===== src/rtl/pipe_hazard_unit.sv =====
// Hazard/forwarding scoreboard: youngest-wins forwarding, load-use and divide stalls; HAZ_FWD_EN enables forwarding, else full interlock.
// All outputs combinational from the current scoreboard (zero latency); stall holds decode, and a busy divider freezes every stage.
module pipe_hazard_unit #(
  parameter int REG_AW     = 3,
  parameter int FWD_STAGES = 3,
  parameter int LOAD_LAT   = 1,
  parameter int SELW       = 2
) (
  input  logic              clk,
  input  logic              rst,
  input  logic              dec_valid,
  input  logic [REG_AW-1:0] dec_rs,
  input  logic [REG_AW-1:0] dec_rt,
  input  logic              dec_rs_used,
  input  logic              dec_rt_used,
  input  logic [REG_AW-1:0] dec_dest,
  input  logic              dec_dest_valid,
  input  logic              dec_is_load,
  input  logic              dec_is_div,
  input  logic              div_done,
  input  logic              flush,
  output logic              stall,
  output logic              issue,
  output logic [SELW-1:0]   rs_fwd_sel,
  output logic [SELW-1:0]   rt_fwd_sel,
  output logic              wb_en,
  output logic [REG_AW-1:0] wb_addr
);

  typedef struct packed {
    logic              valid;
    logic [REG_AW-1:0] dest;
    logic              destValid;
    logic              isLoad;
  } entry_t;

  typedef enum logic {IDLE, DIV_BUSY} state_t;

  state_t                state;
  entry_t                ent [FWD_STAGES];
  entry_t                head;
  logic [FWD_STAGES-1:0] rsHit;
  logic [FWD_STAGES-1:0] rtHit;
  logic                  loadHaz;
  logic                  hazard;
  logic                  divBusy;
  logic                  advance;

  assign divBusy = (state == DIV_BUSY);

  always_comb begin
    for (int k = 0; k < FWD_STAGES; k++) begin
      rsHit[k] = dec_rs_used && ent[k].valid && ent[k].destValid && (ent[k].dest == dec_rs);
      rtHit[k] = dec_rt_used && ent[k].valid && ent[k].destValid && (ent[k].dest == dec_rt);
    end
  end

  // Only the youngest LOAD_LAT stages hold loads whose data is not yet forwardable.
  always_comb begin
    loadHaz = 1'b0;
    for (int k = 0; k < LOAD_LAT; k++) begin
      loadHaz = loadHaz | ((rsHit[k] | rtHit[k]) & ent[k].isLoad);
    end
  end

`ifdef HAZ_FWD_EN
  assign hazard = loadHaz;

  always_comb begin
    rs_fwd_sel = '0;
    rt_fwd_sel = '0;
    for (int k = FWD_STAGES - 1; k >= 0; k--) begin
      if (rsHit[k]) rs_fwd_sel = SELW'(k + 1);
      if (rtHit[k]) rt_fwd_sel = SELW'(k + 1);
    end
  end
`else
  assign hazard     = loadHaz | (|rsHit) | (|rtHit);
  assign rs_fwd_sel = '0;
  assign rt_fwd_sel = '0;
`endif

  assign stall   = dec_valid && (hazard || divBusy);
  assign issue   = dec_valid && !stall && !flush;
  assign wb_en   = ent[FWD_STAGES-1].valid && ent[FWD_STAGES-1].destValid && !divBusy;
  assign wb_addr = ent[FWD_STAGES-1].dest;
  assign advance = !divBusy || div_done;

  always_comb begin
    head = '0;
    if (issue) begin
      head.valid     = 1'b1;
      head.dest      = dec_dest;
      head.destValid = dec_dest_valid;
      head.isLoad    = dec_is_load;
    end
  end

  // A stall still advances older stages; only the divider freezes them.
  always_ff @(posedge clk or negedge rst) begin
    if (!rst) begin
      state <= IDLE;
      for (int k = 0; k < FWD_STAGES; k++) ent[k] <= '0;
    end else begin
      if (advance) begin
        ent[0] <= head;
        for (int k = 1; k < FWD_STAGES; k++) ent[k] <= ent[k-1];
      end
      if (!divBusy && issue && dec_is_div) state <= DIV_BUSY;
      else if (divBusy && div_done)        state <= IDLE;
    end
  end

endmodule


===== config.mk =====
export PLATFORM = asap7
export DESIGN_NAME = pipe_hazard_unit
export DESIGN_NICKNAME = d
export VERILOG_FILES = /design/src/rtl/pipe_hazard_unit.sv
export SDC_FILE = /design/constraint.sdc
export NUM_CORES = 1
export LEC_CHECK = 0
export BUFFER_PORTS_ARGS = -buffer_cell BUFx3_ASAP7_75t_R
export CORE_ASPECT_RATIO = 1.75
export CORE_UTILIZATION = 48
export CORNER = WC
export DETAILED_ROUTE_END_ITERATION = 10
export HOLD_SLACK_MARGIN = 3.0
export PLACE_DENSITY = 0.77
export SLEW_MARGIN = 25
export SYNTH_ARGS = -nofsm -noshare
export SYNTH_HDL_FRONTEND = slang
export SYNTH_SLANG_ARGS = --single-unit

===== constraint.sdc =====
# times in ps, capacitances in fF
create_clock -name clk -period 430 [get_ports clk]
set_input_delay 107.5 -clock clk [delete_from_list [all_inputs] [get_ports clk]]
set_output_delay 107.5 -clock clk [all_outputs]
set_load 1 [all_outputs]

==> results of run 1 <==
==> metal layers <==
layer  vias up  GRT usage, %  share of wire [%]
M7           -             0                  0
M6           0             0                  0
M5           0          1.98                3.9
M4          12          1.72                5.9
M3          42          12.4                 54
M2         518          11.2                 35
M1         396             -                  -
==> cell families after synthesis <==
family          after synthesis
flops                        16
compound gates               18
simple gates                 27
buf+inv                      27
xor+xnor                     18
other cells                   2
==> placed cells by master, fill, tap and decap left out, drive strengths merged <==
cell type	Yosys	final
TIELO	1	4
XOR2	18	18
AND4	5	5
AOI211	1	1
OAI21	1	1
DFFASRHQN	16	16
BUF	15	36
INV	12	12
OA21	8	8
AO32	6	6
NOR2	5	5
AOI21	2	2
AND2	5	5
OR2	1	1
TIEHI	1	16
AND5	2	2
NAND2	9	9
==> synthesized netlist by cell type, drive strengths merged <==
cell | number | area [µm²]
AOI21 | 2 | 0.233
XOR2 | 18 | 2.92
OAI21 | 1 | 0.117
TIEHI | 1 | 0.0437
DFFASRHQN | 16 | 6.07
NOR2 | 5 | 0.437
TIELO | 1 | 0.0437
AO32 | 6 | 0.700
INV | 12 | 0.525
OA21 | 8 | 0.816
OR2 | 1 | 0.0875
AND5 | 2 | 0.233
BUF | 15 | 1.18
AND2 | 5 | 0.437
AOI211 | 1 | 0.175
AND4 | 5 | 0.525
NAND2 | 9 | 0.787
==> registers in the layout, indices dropped and copies added, names as in the netlist <==
signal / count
ent: 12
divBusy: 1
wb_addr: 3
==> report_power, final <==
group	internal, µW	total, µW	switching, µW	leakage [µW]
sequential	28.6	32.0	3.42	0.0332
clock	11.7	22.2	10.5	0.00613
combinational	17.2	28.6	11.3	0.145
==> final timing paths <==
path	depth (start not counted)	slack, ps	to	startpoint
min in group clk	2	68	ent[13]	dec_dest_valid
setup / recovery	6	-101	issue	ent[9]
max in group asynchronous	1	367	wb_addr[2]	rst
hold / removal	1	37	wb_addr[1]	rst
setup reg to reg	6	29	ent[15]	ent[10]
hold reg to reg	2	107	ent[5]	ent[5]
==> stage by stage <==
step | instances | hold slack [ps] | instance area (µm²)
6_report | 201 | 36.6 | 19.6
5_1_grt | 201 | 33.7 | 19.6
4_1_cts | 201 | 35.6 | 19.6
3_5_place_dp | 197 | 109 | 19.2
3_3_place_gp | 197 | 105 | 19.2
2_1_floorplan | 126 | 79.3 | 16.1
==> layout make-up <==
class,count,area [µm²]
sequential,16,6.07
fill,172,11.1
clock buffer,4,0.394
multi-input combinational,63,7.46
tie,20,0.875
inverter,12,0.525
tap,54,1.57
timing repair buffer,32,2.67
==> what timing repair did <==
item / in CTS / in global routing
resized for setup: 0 / 0
endpoints found under the setup margin: 2 / 2
setup buffers: 0 / 0
hold buffers: 0 / 0
gates cloned: 0 / 0
==> results.md, run 1 <==
- Violations in the final reports: setup timing
- Worst path cell trace: XOR2x2 -> AND5x1 -> AOI211x1 -> AND4x2 -> AND2x2 -> BUFx3
- Yosys Warn Count: 1
- Pins Over Slew Limit: 0
- Compound-Gate Fraction of Synth Area: 13.3%
- Global placement routability congestion: 0.494
- Post-synthesis sequential area ratio: 39.6%
- Total number of vias: 968
- Longest Clk Path Bufs: 2
- Final clock skew: 5.35 ps
- Top delay family on crit path: simple AND/OR/NAND/NOR gates
- Worst slew pin tran: 187 ps
- Synth Cell Area: 15.3 µm²
- Post-detail-place hpwl: approximately 220 µm
- XOR/XNOR share of the synthesized area: 19.0%
- Peak VDD IR: 1160 µV
- Largest net degree at the start of global routing: 18
- Vias in the first global route: 997
- Maxcap violations: 0
- Crit share post-route: 124%
- Layout Nets: between 150 and 200
- Post-Syn Instances: 108
- RSZ-0062 raised after global routing: true
- # H-tree levels: 1
- WS Path Type: flip-flop to output pin
- Crit-path max FO: 6
- CP endpoint kind: output pin
- Worst path max stage delay: about 120 ps
- Worst skew pair latency: 64 ps
- Antenna Nets Post-Route: 0
- Simple-gate area share of the yosys netlist: 16.4%
- Avg Vias per Cell: between 4 and 5
- Clock slew at reported path FFs: 42 ps
- Adder-Cell Fraction of Synth Area: 0%
- WP data arrival: 424 ps
- Final WS setup: -101 ps
- Starting Density: 49.9%
- Chip width: 6.27 µm
- Cell variety after synth: 20
- WL M2: approximately 90 µm
- GRT Total Usage: about 5.7%
- Setup crit start kind: flip-flop
- Pwr dens: around 4200 nW/µm²
- N_diodes: 0
- IO Pins: 29
- Remaining DRCs: 0
- Outcome: complete, but fails checks
- CTS Sinks: 16
- Final Hold Viols: 0
- CTS tree: done
- IO Port Bufs: 23
- Largest family of logic cells by synthesized area: XOR/XNOR gates
- Worst Path Required: 323 ps
- Pre-CTS setup slack: -44.9 ps
- Slowest-stage cell, CP: DFFASRHQNx1
- Final setup fails: 2
- Root buffer cell: BUFx2
- Detailed Route Iter0 Violations: 21
- M3 wire len: 137 µm
- Global-route wire length before repair: 437 µm
- Fmax: 1880 MHz
- Layout area overhead: 27.7%
- Rows: 27
- Share of layout cells above drive strength 1: a little under half
- Area of the core: about 31 µm²
- M4 Wirelength: 15 µm
- Final Core Density: 63.7%
- Power Total: 82.8 µW
- Worst slew margin: 41.4%
- Die area: 59.4 µm²
- Final min period: 531 ps
- Hold WC Path Type: input port to async pin
- WP buf/inv: 1
- Initial DRT Pass Iterations: 4
- Num CTS Buffers: 3
- Chip height: 9.47 µm
- WL/cell: 1.26 µm
- Avg Inst Size Synth: around 0.14 µm²
- Setup TNS: -191 ps
- Routed WL: 254 µm
- Leakage: ~0.18 µW
- #FFs+latches synth: 16
- GR Overflow Total: 0
No activity file was read; power rests on OpenSTA's default activity.
==> run 2, diff against run 1 <==
Settings changed: ABC_AREA set to 1, CORE_UTILIZATION 48 to 49, PLACE_DENSITY 0.77 to 0.78.
==> run 2 against run 1 <==
Against the previous run:
- the run still ends with setup timing unresolved
- sequential share of layout area shrank 3.0 points
- clock-buffer cell count shrank 1
- maximum frequency grew 4.5%
- design area grew 11%
- first-iteration DRC count grew 29%
- critical path type unchanged
- largest power group unchanged
==> results.md, run 2 <==
- Outcome: complete, but fails checks
- Violations in the final reports: setup timing
- N_diodes: 0 (unchanged)
- Placement Cell Area: 21.4 µm² (+12%)
- WL/cell: 1.21 µm (-4.3%)
- GR Overflow Total: 0 (unchanged)
- WL M2: 84 µm (-6.7%)
- Antenna Nets Post-Route: 0 (unchanged)
- Worst Path Required: 323 ps (about the same)
- Total number of vias: 1,077 (+11%)
- Post-Syn Instances: 127 (+18%)
- IO Pins: 29 (unchanged)
- Avg Vias per Cell: 4.79 (-0.61%)
- Sw Ratio: 36.9% (+6.5 points)
- Clk pwr share: 20.9% (-5.9 points)
- Post-synthesis sequential area ratio: 35.5% (-4.1 points)
- Hold-fix buffers, CTS: 0 (unchanged)
- RSZ-0062 raised after global routing: true
- Switching component of the power: 27.2 µW (+8.0%)
- # H-tree levels: 1 (unchanged)
- Rows: 28 (+3.7%)
- Final clock skew: 4.82 ps (-0.532 ps)
- Area of the core: 33.5 µm² (+9.0%)
- Synth area leaders: DFFASRHQNx1 35%, XNOR2x1 9.2%, NAND2x1 8.7%
- Final Cell Area: 21.7 µm² (+11%)
- Adder-Cell Fraction of Synth Area: 0% (unchanged)
- Routed WL: 272 µm (+7.1%)
- Top cell type's share of synthesized area: 35.5% (-4.1 points)
- CTS resizes: 0 (unchanged)
- IO Port Bufs: 23 (unchanged)
- Maxcap violations: 0 (unchanged)
- Die area: 63.4 µm² (+6.8%)
- Share of layout cells above drive strength 1: 30.8% (-15 points)
- Peak VDD IR: 879 µV (-24%)
- Post-synth top flop: DFFASRHQNx1
- Worst slew margin: 66.9% (+25 points)
- Final Hold Viols: 0 (unchanged)
- Fmax: 1970 MHz (+4.5%)
- Largest family of logic cells by synthesized area: simple AND/OR/NAND/NOR gates
- GRT Total Usage: 5.97% (+0.32 points)
- #FFs+latches synth: 16 (unchanged)
- Combinational share of power: 37.0% (+2.5 points)
- Compound-Gate Fraction of Synth Area: 14.4% (+1.1 points)
- CTS tree: done
- Cell taking the most area after synthesis: DFFASRHQNx1
- Final Core Density: 64.7% (+1.0 points)
- Chip height: 9.81 µm (+3.6%)
- Max FFs per register: 12 (unchanged)
- # Post-CTS Setup Buffers: 0 (unchanged)
- Cell variety after synth: 22 (+10%)
- Num CTS Buffers: 3 (unchanged)
- Post-detail-place hpwl: 243 µm (+12%)
- Final min period: 508 ps (-23.1 ps)
- Remaining DRCs: 0 (unchanged)
- Global-route wire length before repair: 487 µm (+11%)
- Vias in the first global route: 1,129 (+13%)
- Clock slew at reported path FFs: 39 ps (-3 ps)
- Crit share post-route: 118% (-5.4 points)
- Starting Density: 51.0% (+1.1 points)
- Most frequent cells in the layout: 23 x BUFx3, 17 x NAND2x1, 16 x DFFASRHQNx1, 16 x TIEHIx1, 15 x NOR2x1
- Crit-path max FO: 4 (-2)
- CP endpoint kind: output pin
- Largest register by flop count: ent
- Hold WC Path Type: input port to async pin
- M3 wire len: 154 µm (+12%)
- Top-count cell post-synth: NAND2x1
- Filler Cell Count: 199 (+16%)
- Yosys Warn Count: 1 (unchanged)
- Largest net degree at the start of global routing: 17 (-1)
- WHS: 38.3 ps (+1.71 ps)
- Pwr dens: 3400 nW/µm² (-20%)
- WP data arrival: 401 ps (-23 ps)
- Worst slew pin tran: 106 ps (-81.5 ps)
- M4 Wirelength: 20 µm (+33%)
- Leakage: 0.212 µW (+15%)
- Longest Clk Path Bufs: 2 (unchanged)
- Synth Cell Area: 17.1 µm² (+12%)
- Pins Over Slew Limit: 0 (unchanged)
- Avg Inst Size Synth: 0.135 µm² (-5.2%)
- Initial DRT Pass Iterations: 2 (-2)
- Most common library cells after synthesis: 17 x NAND2x1, 16 x DFFASRHQNx1, 15 x NOR2x1
- XOR/XNOR share of the synthesized area: 15.1% (-3.9 points)
- Commonest non-fill, non-tap cell in the layout: BUFx3
- CTS Sinks: 16 (unchanged)
- Layout Nets: 190 (+14%)
- Cell-internal power: 46.2 µW (-20%)
- Root buffer cell: BUFx2
- Sequential power share: 42.1% (+3.4 points)
- Simple-gate area share of the yosys netlist: 26.2% (+9.8 points)
- Setup crit start kind: flip-flop
- WS Path Type: flip-flop to output pin
- Asr flop ratio synth: 100% (unchanged)
- Global placement routability congestion: 0.496 (+0.43%)
- Worst skew pair latency: 63 ps (about the same)
- Top Layer Used: M5
- Chip width: 6.46 µm (+3.1%)
- Final setup fails: 2 (unchanged)
- Detailed Route Iter0 Violations: 27 (+29%)
- Layout area overhead: 26.8%
- Final WS setup: -78.2 ps (+23.1 ps)
## run 2: final timing paths
check | from | to | slack (ps) | cells after the start
max | ent[16] | issue | -78 | 8
min | rst | ent[1] | 38 | 1
max reg2reg | ent[16] | ent[13] | 31 | 8
min reg2reg | ent[17] | ent[17] | 93 | 1
max in group asynchronous | rst | ent[16] | 367 | 1
min in group clk | dec_dest[0] | ent[14] | 62 | 3
## run 2: final cells by class
| type | count | area, µm² | area share (%) |
|---|---|---|---|
| timing repair buffer | 30 | 2.60 | 12.0 |
| multi-input combinational | 84 | 9.52 | 43.9 |
| tie | 20 | 0.875 | 4.04 |
| tap | 56 | 1.63 | 7.54 |
| inverter | 16 | 0.758 | 3.50 |
| sequential | 16 | 6.07 | 28.0 |
| clock buffer | 3 | 0.219 | 1.01 |
## run 2: logic make-up (layout without fill, tap and decap cells)
logic type / after synthesis / count (layout)
AND/OR/NAND/NOR: 46 / 46
buffers and inverters: 25 / 49
AO/OA/AOI/OAI: 23 / 23
flip-flops: 16 / 16
XOR/XNOR: 15 / 15
other: 2 / 20
## run 2: critical path, cell delays in order (launching register included)
cell	delay (ps)
DFFASRHQNx1	128
XNOR2x1	48
NOR2x1	21
NAND2x1	16
NAND2x1	24
AOI21x1	29
NAND3x2	30
INVx2	13
BUFx3	27
## run 2: metal layers
metal / vias to the layer above / global-route usage (%)
M1: 434 / -
M2: 579 / 11.1
M3: 48 / 13.4
M4: 16 / 1.86
M5: 0 / 2.44
M6: 0 / 0
M7: - / 0
## run 2: stage by stage
step	TNS [ps]	setup WS, ps	power [µW]	cells
3_3_place_gp	-12.0	-11.7	58.5	222
3_5_place_dp	-17.6	-13.8	59.0	222
6_report	-144	-78.2	73.6	225
5_1_grt	-190	-102	76.9	225
4_1_cts	-148	-80.1	74.1	225
2_1_floorplan	0	17.2	50.9	145
## run 2: power by group through the flow
stage / clock (µW) / sequential, µW / combinational (µW)
floorplan: 0 / 31.6 / 19.3
global placement: 0 / 31.6 / 26.9
detailed placement: 0 / 31.7 / 27.3
CTS: 15.7 / 31.0 / 27.4
global route: 16.8 / 31.3 / 28.9
finish: 15.4 / 31.0 / 27.3
==> run 3, diff against run 2 <==
Settings changed: CORE_MARGIN set to 1, GPL_TIMING_DRIVEN set to 0.
Clock period 430 ps to 460 ps, I/O delays scaled along.
==> run 3 against run 2 <==
Against the previous run:
- the run still ends with setup timing unresolved
- highest routed layer unchanged
- register-to-register slack better by 30 ps
- worst setup slack better by 16 ps
- global-route usage about the same
- largest power group unchanged
- clock-buffer cell count is 1 higher
==> results.md, run 3 (synthesis results as in run 2) <==
- Sequential power share: 38.0% (-4.1 points)
- Largest register by flop count: ent
- Filler Cell Count: 185 (-7.0%)
- N_diodes: 0 (unchanged)
- Worst path max stage delay: 128 ps (about the same)
- Setup crit start kind: flip-flop
- Final min period: 522 ps
- Clk pwr share: 27.4% (+6.5 points)
- GR Overflow Total: 0 (unchanged)
- Root buffer cell: BUFx2
- Vias in the first global route: 1,160 (+2.7%)
- Violations in the final reports: setup timing
- Die area: 63.4 µm² (unchanged)
- Avg Vias per Cell: 4.75 (-0.81%)
- # H-tree levels: 1 (unchanged)
- DP Cell Count: 224 (+0.90%)
- Worst slew pin tran: 104 ps (-2.17 ps)
- Maxcap violations: 0 (unchanged)
- Rows: 28 (unchanged)
- Chip height: 9.81 µm (unchanged)
- Pins Over Slew Limit: 0 (unchanged)
- Leakage: 0.227 µW (+7.4%)
- Final Cell Area: 22.4 µm² (+3.2%)
- Commonest non-fill, non-tap cell in the layout: BUFx3
- Area of the core: 33.5 µm² (unchanged)
- Placement Cell Area: 21.5 µm² (+0.34%)
- Worst slew margin: 67.6% (+0.68 points)
- Global placement routability congestion: 0.495 (-0.10%)
- WS Path Type: flip-flop to output pin
- Final Hold Viols: 0 (unchanged)
- Worst Path Required: 345 ps (+22 ps)
- Flop2flop setup slack: 61 ps (+30 ps)
- IO Port Bufs: 23 (unchanged)
- Most common cell on crit path: NAND2x1
- Worst skew pair latency: 64 ps (+2 ps)
- Hold-fix buffers, CTS: 0 (unchanged)
- Reg2reg path depth: 8 (unchanged)
- Detailed Route Iter0 Violations: 19 (-30%)
- Switching component of the power: 26.6 µW (-2.3%)
- Top delay family on crit path: flip-flops
- Global-route wire length before repair: 493 µm (+1.2%)
- Setup TNS: -106 ps (+38.1 ps)
- Fmax: 1920 MHz
- Final setup fails: 2 (unchanged)
- Most frequent cells in the layout: 23 x BUFx3, 18 x BUFx2, 17 x NAND2x1
- Cell-internal power: 49.6 µW (+7.4%)
- RSZ-0062 raised after global routing: true
- Final WS setup: -62.1 ps (+16.1 ps)
- Final clock skew: 6.04 ps (+1.22 ps)
- Max FFs per register: 12 (unchanged)
- Layout area overhead: 30.8%
- Antenna Nets Post-Route: 0 (unchanged)
- Share of layout cells above drive strength 1: 34.3% (+3.5 points)
- Crit share post-route: 114%
- WP buf/inv: 2 (unchanged)
- Sw Ratio: 34.8% (-2.2 points)
- Starting Density: 51.0% (unchanged)
- Outcome: complete, but fails checks
- Clock slew at reported path FFs: 45 ps (+6 ps)
- WP data arrival: 407 ps (+6 ps)
- Non-Filler Instances: 234 (+4.0%)
- Worst path cell trace: XNOR2x1 -> NOR2x1 -> NAND2x1 -> NAND2x1 -> AOI21x1 -> NAND3x2 -> INVx2 -> BUFx3
- FF-to-FF End: divBusy
- Chip width: 6.46 µm (unchanged)
- CTS Sinks: 16 (unchanged)
- Total number of vias: 1,111 (+3.2%)
- Layout Nets: 198 (+4.2%)
- Remaining DRCs: 0 (unchanged)
- Largest net degree at the start of global routing: 17 (unchanged)
- Slowest-stage cell, CP: DFFASRHQNx1
- Initial DRT Pass Iterations: 2 (unchanged)
- Routed WL: 285 µm (+4.8%)
- Num CTS Buffers: 3 (unchanged)
- CTS tree: done
- Pwr dens: 3420 nW/µm² (+0.61%)
- GRT Total Usage: 5.99% (+0.021 points)
- Peak VDD IR: 1140 µV (+30%)
- Hold WC Path Type: input port to async pin
- CP endpoint kind: output pin
- IO Pins: 29 (unchanged)
- Combinational share of power: 34.6% (-2.4 points)
- Longest Clk Path Bufs: 2 (unchanged)
- WL/cell: 1.22 µm (+0.75%)
- Post-detail-place hpwl: 249 µm (+2.7%)
- Pre-CTS setup slack: -31.0 ps (-17.2 ps)
- Reg-to-Reg Start: ent[16]
- Crit-path max FO: 4 (unchanged)
## run 3: power by group through the flow
stage / sequential, µW / combinational (µW) / clock [µW]
6_report: 29.0 / 26.5 / 20.9
5_1_grt: 29.3 / 27.9 / 22.1
4_1_cts: 29.1 / 26.6 / 21.0
3_5_place_dp: 30.0 / 25.6 / 0
3_3_place_gp: 29.9 / 25.2 / 0
2_1_floorplan: 29.5 / 18.1 / 0
## run 3: worst max-delay path by stage
stage | from | endpoint | slack, ps | cells after the start
floorplan | ent[15] | issue | 40 | 7
global placement | dec_rt[1] | issue | -24 | 9
detailed placement | dec_rt[1] | issue | -31 | 9
CTS | ent[16] | issue | -61 | 8
global route | ent[16] | issue | -78 | 8
finish | ent[16] | issue | -62 | 8
## run 3: worst reg2reg max path: stages, from the launching register on
cell	delay, ps
DFFASRHQNx1	122
XNOR2x1	52
NOR2x1	23
NAND2x1	20
NAND2x1	20
AOI21x1	37
NAND3x2	26
BUFx2	49
OAI21x1	23
## run 3: timing repair
| item | 4_1_cts | 5_1_grt |
|---|---|---|
| pin swaps | 1 | 0 |
| cloned | 0 | 0 |
| setup buffers | 6 | 0 |
| setup endpoints to repair | 2 | 2 |
| resized for setup | 0 | 0 |
## run 3: routing by layer
layer / track usage, % / wire length [µm] / vias to the layer above
M4: 1.53 / 16 / 15
M1: - / - / 451
M2: 11.1 / 92 / 592
M7: 0 / 0 / -
M5: 2.37 / 11 / 0
M6: 0 / 0 / 0
M3: 13.8 / 165 / 53
## run 3: area by class of cell
type,count,area (µm²),area share (%)
Timing Repair Buffer,29,2.45,11.0
Sequential cell,16,6.07,27.1
Tap cell,56,1.63,7.31
Buffer,9,0.656,2.94
Inverter,16,0.758,3.39
Clock buffer,4,0.394,1.76
Multi-Input combinational cell,84,9.52,42.6
Tie cell,20,0.875,3.91
## run 3: through the flow
step           total power, µW  utilization, %  hold WS, ps
2_1_floorplan             47.6               -         86.8
3_3_place_gp              55.0            64.3         94.9
3_5_place_dp              55.6            64.3         96.4
4_1_cts                   76.7            66.8         43.5
5_1_grt                   79.3            66.8         40.2
6_report                  76.4            66.8         41.8
